**src/rtl/vote_monitor.sv**
```systemverilog
`default_nettype none
// ============================================================================
//  Module      : vote_monitor
//  Description : Qualifies 2-of-3 voter output, tracks voter health
//                (OK/DEGRADED/FAULT) and counts non-unanimous samples.
//  Revision    : 1.0  initial release
// ============================================================================
module vote_monitor #(
    parameter int W             = 2,
    parameter int FAIL_LIMIT    = 4,
    parameter int RECOVER_LIMIT = 8,
    parameter int CNT_W         = 8
) (
    input  logic             clk,
    input  logic             rst_n,
    input  logic             valid_in,
    input  logic [W-1:0]     major,
    input  logic [1:0]       flags,
    input  logic             clear,
    output logic [W-1:0]     data_out,
    output logic             data_valid,
    output logic [1:0]       state,
    output logic [CNT_W-1:0] err_cnt,
    output logic             fault
);

    localparam int c_GOOD_W = $clog2(RECOVER_LIMIT + 1);
    localparam int c_FAIL_W = $clog2(FAIL_LIMIT + 1);
    localparam logic [c_GOOD_W-1:0] c_RECOVER = c_GOOD_W'(RECOVER_LIMIT);
    localparam logic [c_FAIL_W-1:0] c_FAIL    = c_FAIL_W'(FAIL_LIMIT);

    typedef enum logic [1:0] {
        ST_OK       = 2'b00,
        ST_DEGRADED = 2'b01,
        ST_FAULT    = 2'b10,
        ST_ILLEGAL  = 2'b11
    } state_t;

    state_t              r_state;
    logic [c_GOOD_W-1:0] r_good_run;
    logic [c_FAIL_W-1:0] r_fail_run;

    logic                w_unan;
    logic                w_none;
    logic [c_GOOD_W-1:0] w_good_next;
    logic [c_FAIL_W-1:0] w_fail_next;
    logic [CNT_W-1:0]    w_err_next;
    state_t              w_state_next;

    // flags=01 is illegal and deliberately folded into the "none" class
    assign w_unan = (flags == 2'b11);
    assign w_none = ~flags[1];

    assign w_good_next = !w_unan ? '0 :
                         (r_good_run == c_RECOVER) ? r_good_run : r_good_run + c_GOOD_W'(1);
    assign w_fail_next = !w_none ? '0 :
                         (r_fail_run == c_FAIL) ? r_fail_run : r_fail_run + c_FAIL_W'(1);
    assign w_err_next  = (!w_unan && (err_cnt != {CNT_W{1'b1}})) ? err_cnt + CNT_W'(1) : err_cnt;

    // Transition for an accepted sample, using run lengths that include it
    always_comb begin
        w_state_next = r_state;
        case (r_state)
            ST_OK: begin
                if (w_fail_next == c_FAIL)
                    w_state_next = ST_FAULT;
                else if (!w_unan)
                    w_state_next = ST_DEGRADED;
            end
            ST_DEGRADED: begin
                if (w_good_next == c_RECOVER)
                    w_state_next = ST_OK;
                else if (w_fail_next == c_FAIL)
                    w_state_next = ST_FAULT;
            end
            ST_FAULT:   w_state_next = ST_FAULT;
            default:    w_state_next = ST_FAULT;
        endcase
    end

    always_ff @(posedge clk or negedge rst_n) begin
        if (!rst_n) begin
            r_state    <= ST_OK;
            r_good_run <= '0;
            r_fail_run <= '0;
            data_out   <= '0;
            data_valid <= 1'b0;
            err_cnt    <= '0;
            fault      <= 1'b0;
        end else if (clear) begin
            r_state    <= ST_OK;
            r_good_run <= '0;
            r_fail_run <= '0;
            data_valid <= 1'b0;
            err_cnt    <= '0;
            fault      <= 1'b0;
        end else if (valid_in) begin
            r_state    <= w_state_next;
            r_good_run <= w_good_next;
            r_fail_run <= w_fail_next;
            err_cnt    <= w_err_next;
            fault      <= (w_state_next == ST_FAULT);
            if ((r_state == ST_OK || r_state == ST_DEGRADED) && !w_none) begin
                data_out   <= major;
                data_valid <= 1'b1;
            end else begin
                data_valid <= 1'b0;
            end
        end else begin
            data_valid <= 1'b0;
            if (r_state == ST_ILLEGAL) begin
                r_state <= ST_FAULT;
                fault   <= 1'b1;
            end
        end
    end

    assign state = r_state;

endmodule
`default_nettype wire

```
**config.mk**
```make
export PLATFORM = ihp-sg13g2
export DESIGN_NAME = vote_monitor
export DESIGN_NICKNAME = d
export VERILOG_FILES = /design/src/rtl/vote_monitor.sv
export SDC_FILE = /design/constraint.sdc
export NUM_CORES = 1
export LEC_CHECK = 0
export BUFFER_PORTS_ARGS = -buffer_cell sg13g2_buf_2
export CORE_AREA = 20 20 83 86
export DETAILED_ROUTE_END_ITERATION = 12
export DIE_AREA = 0 0 103 106
export HOLD_SLACK_MARGIN = 0.03
export PLACE_DENSITY_LB_ADDON = 0.2
export RECOVER_POWER = 50
export SKIP_CTS_REPAIR_TIMING = 1
export SYNTH_ARGS = -nofsm -noshare
export SYNTH_HDL_FRONTEND = slang
export SYNTH_SLANG_ARGS = --single-unit
```
**constraint.sdc**
```tcl
create_clock -name clk -period 1.6 [get_ports clk]
set_input_delay 0.08 -clock clk [delete_from_list [all_inputs] [get_ports clk]]
set_output_delay 0.08 -clock clk [all_outputs]
set_load 0.01 [all_outputs]
```
# ---- After elaboration in Yosys (flattened, before gate mapping)
# Cells that the tools add are included.
dict set report word_totals {
  output_inout_bits 14
  wordCells 55
  register_bits 21
}
dict set report classes {
  bitwise 1
  eq_ne 9
  n_addsub 3
  n_reduce_logical 10
  mux 25
}
# op n
set op_table {}
lappend op_table {{8-bit 2-to-1 mux} 3}
lappend op_table {{4-bit 2-to-1 mux} 4}
lappend op_table {{2-bit 2-to-1 mux} 7}
lappend op_table {{3-bit 2-to-1 mux} 4}
lappend op_table {{8-bit by 1-bit adder with 8-bit output (second input constant)} 1}
lappend op_table {{4-bit == test (second input constant)} 2}
lappend op_table {{8-bit inequality test (second input constant)} 1}
lappend op_table {{2-bit == test (second input constant)} 3}
lappend op_table {{3-bit == test (second input constant)} 2}
lappend op_table {{1-bit 2-to-1 mux} 6}
lappend op_table {{4-bit by 1-bit adder with 4-bit output (second input constant)} 1}
lappend op_table {{2-bit case mux with 2 select lines} 1}
lappend op_table {{2-bit nonzero test} 2}
lappend op_table {{3-bit by 1-bit adder with 3-bit output (second input constant)} 1}
lappend op_table {{3-bit AND reduction} 1}
lappend op_table {{3-bit nonzero test} 1}
lappend op_table {{2-bit by 1-bit == test with 1-bit output (second input constant)} 1}
lappend op_table {{1-bit logical AND} 2}
lappend op_table {{2-bit zero test} 1}
lappend op_table {{2-bit AND reduction} 1}
lappend op_table {{1-bit zero test} 1}
lappend op_table {{1-bit logical OR} 1}
lappend op_table {{1-bit inverter} 1}

# ---- Logic depth before layout (Yosys ltp)
dict set report depth {
  word_depth 10
  mapped_depth 5
  mapped_depth_nobuf 4
}

# ---- Least setup slack after synthesis
# No wires, ideal clock.
dict set report synth_path {
  kind {reg-to-reg}
  start {register err_cnt[0]}
  end {register err_cnt[6]}
  setup_slack_ns 0.675
  n_path_buf 0
  stages_incl_launch_ff 5
  required_time_ns 1.474
  arrival_time_ns 0.799
  path_cell_list {dfrbpq_1 nand4_1 nor3_2 and4_1 nor3_1}
}
dict set report synth_via {
  elab_chain_len 4
}
# item line_no
set synth_rtl {}
lappend synth_rtl {{from (decl)} 23} ;# output logic [CNT_W-1:0] err_cnt,
lappend synth_rtl {{from (signal assigned)} 101} ;# err_cnt <= w_err_next;
lappend synth_rtl {{8-bit by 1-bit adder with 8-bit output or 8-bit inequality test (tied branches)} 58} ;# assign w_err_next = (!w_unan && (err_cnt != {CNT_W{1'b1}})) ? err_cnt + CNT_W'(1) : err_cnt;
lappend synth_rtl {{8-bit 2-to-1 mux or 1-bit logical AND (tied branches)} 58}
lappend synth_rtl {{8-bit 2-to-1 mux or 2-bit nonzero test (tied branches)} -}
lappend synth_rtl {{8-bit 2-to-1 mux or 2-bit AND reduction (tied branches)} -}
# Several ways; a longest one is shown, not always the timed one. The select of a mux whose other input is x is not followed.
# A chain may end at the register's enable or synchronous reset.

# ---- Worst setup path in the final report
# Same ends and word-level chain as after synthesis.

==> run metrics <==
Gate Count Post-Synth around 120; crit path kind flip-flop to flip-flop; Metal3 WL post-DR approximately 1.6 mm; most frequent cells in the layout dfrbpq_1 (20), buf_2 (18), nor2_1 (15), buf_1 (13), nor3_1 (10); Tightest Pin Transition roughly 0.30 ns; CTS tree built; Post-Syn Area 0.00188 sq mm; I/O Buffers 21; fmax 991 MHz; Worst Path Required 1.68 ns; first-pass detailed-route iteration total 4; syn avg cell area 16.4 sq um; setup violators final 0; post-route ant nets 0; Die X just over 100 um; Final Power between 0.9 and 1 mW; YS warnings 1; sequential-to-total area share from yosys stat 0.521; Hold Violations, Final 0; Num CTS Buffers 5; vias in the first global route approximately 900; hold crit path type input pin to flip-flop; standard-cell rows 16; Via density 6.30; flop-to-flop setup slack 0.59 ns; min-delay src clear; P per Cell Area between 400 and 500 mW/mm^2; Bufs on Longest Clock Path 2; DIE AREA between 0.01 and 0.015 sq mm; routability cong. ~0.5; Starting Density 0.499; CP arrival ~1.1 ns; crit end category flip-flop; first-pass GRT wire length between 5 and 6 mm; Util after Layout 0.558; worst r2r path cells 4; layout cell share with drive strength beyond 1 0.141; Pleak approximately 110 nW; Metal2 wire length between 1.5 and 2 mm; DRC 0; final slew viol count 0; DP Wirelength approximately 2.6 mm; Ant. Diodes 0; core area roughly 0.0038 sq mm; VDD IR-drop max 2.95 mV; FF/Latch Area approximately 980 sq um; Worst slew margin 0.879; syn nets ~120; 1st-iter DRT viols between 50 and 60; Synth-to-Final Area Change 12.0%; RSZ-0062 raised after global routing no; total wire length ~3.3 mm; total track usage 0.0449; Die H 106 um; vias post-DR 895; initial antenna violation count 0; commonest non-fill, non-tap cell in the layout dfrbpq_1; root buffer cell buf_2; GR Overflow Total 0; Critical R2R Capture err_cnt[6]; Fillers ~220; r2r startpoint err_cnt[0]; H-tree Lvls 2; status complete, no violations; Post-DP Area 0.00208 sq mm; largest net degree at the start of global routing 9; Clock Skew roughly 0.012 ns; DR WL Metal4 26 um; multi-input logic area slightly above 800 sq um; CP Launch Type flip-flop; Clk Latency, worst-skew pair 0.19 ns; Synth cell types 23; Period Utilization, post-route 0.631; # IOs 22; Well Taps 0; clk sinks 20; max-fanout violation count 0; max-cap viol count 0; post-route cell area 0.00211 sq mm; WHS Endpoint err_cnt[0]; register clock-pin slew on the reported worst setup and hold paths roughly 0.060 ns; DR WL/cell 23.0 um; final net count between 150 and 200; Final min period about 1.0 ns; Post-synth top flop dfrbpq_1; setup TNS 0 ns; Hold Path Stages 2; Seq cells post-synth 20; Crit Path Max Fanout 6
critical path, cell delays in order, from the launching register on:
cell      delay [ns]
dfrbpq_1        0.24
nand4_1         0.22
nor3_2          0.20
and4_1          0.20
nor3_1          0.03
report_power, final:
group,switching [mW],total (mW),internal [mW]
sequential,0.00890,0.703,0.694
clock,0.102,0.164,0.0622
combinational,0.0375,0.0653,0.0278
total,0.148,0.932,0.784
cell families (layout without fill, tap and decap cells):
| group | after synthesis | after routing | share of synthesized area |
|---|---|---|---|
| buffers and inverters | 11 | 38 | 0.0386 |
| and+or+nand+nor | 60 | 60 | 0.297 |
| AOI/OAI and AO/OA | 19 | 19 | 0.0954 |
| muxes | 5 | 5 | 0.0482 |
| DFF | 20 | 20 | 0.521 |
layer usage:
layer | up-vias | GRT usage | share of wire
Metal2 | 410 | 0.111 | 0.50
Metal5 | - | 0 | 0
Metal4 | 0 | 0 | 0.0080
Metal1 | 473 | - | -
Metal3 | 12 | 0.0737 | 0.49
area by class of cell:
type,count,area share
inverters,7,0.0189
clock buffers,5,0.0215
multi-input cells,84,0.394
flip-flops and latches,20,0.465
repair buffers,26,0.101
through the flow:
step           hold WS, ns  instances  worst slack [ns]
3_5_place_dp         0.260        137             0.612
3_3_place_gp         0.258        137             0.643
2_1_floorplan        0.177        115             0.675
4_1_cts             0.0516        142             0.588
5_1_grt             0.0476        142             0.507
6_report            0.0492        142             0.591
how the worst max path moves through the flow:
stage | startpoint | end | slack (ns) | cells after the start
3_5_place_dp | err_cnt[0] | err_cnt[6] | 0.61 | 4
5_1_grt | err_cnt[0] | err_cnt[7] | 0.51 | 4
6_report | err_cnt[0] | err_cnt[6] | 0.59 | 4
3_3_place_gp | err_cnt[0] | err_cnt[6] | 0.64 | 4
4_1_cts | err_cnt[0] | err_cnt[6] | 0.59 | 4
2_1_floorplan | err_cnt[0] | err_cnt[6] | 0.68 | 4
registers in the layout (all words and copies together) (netlist names):
| signal | count |
|---|---|
| r_fail_run | 3 |
| data_out | 2 |
| err_cnt | 8 |
| r_good_run | 4 |
| data_valid | 1 |
| state | 1 |
| fault | 1 |
cells in the mapped netlist, drive strengths merged (4+ instances only):
library cell / instances / area share
nor2: 15 / 0.058
a21oi: 8 / 0.039
nand2: 7 / 0.027
nand2b: 4 / 0.019
o21ai: 7 / 0.034
mux2: 5 / 0.048
buf: 4 / 0.017
nand3: 5 / 0.024
inv: 7 / 0.021
nor3: 11 / 0.057
nor2b: 4 / 0.019
dfrbpq: 20 / 0.52
and4: 4 / 0.031
a22oi: 4 / 0.023
Power figures use the tool's default switching activity.
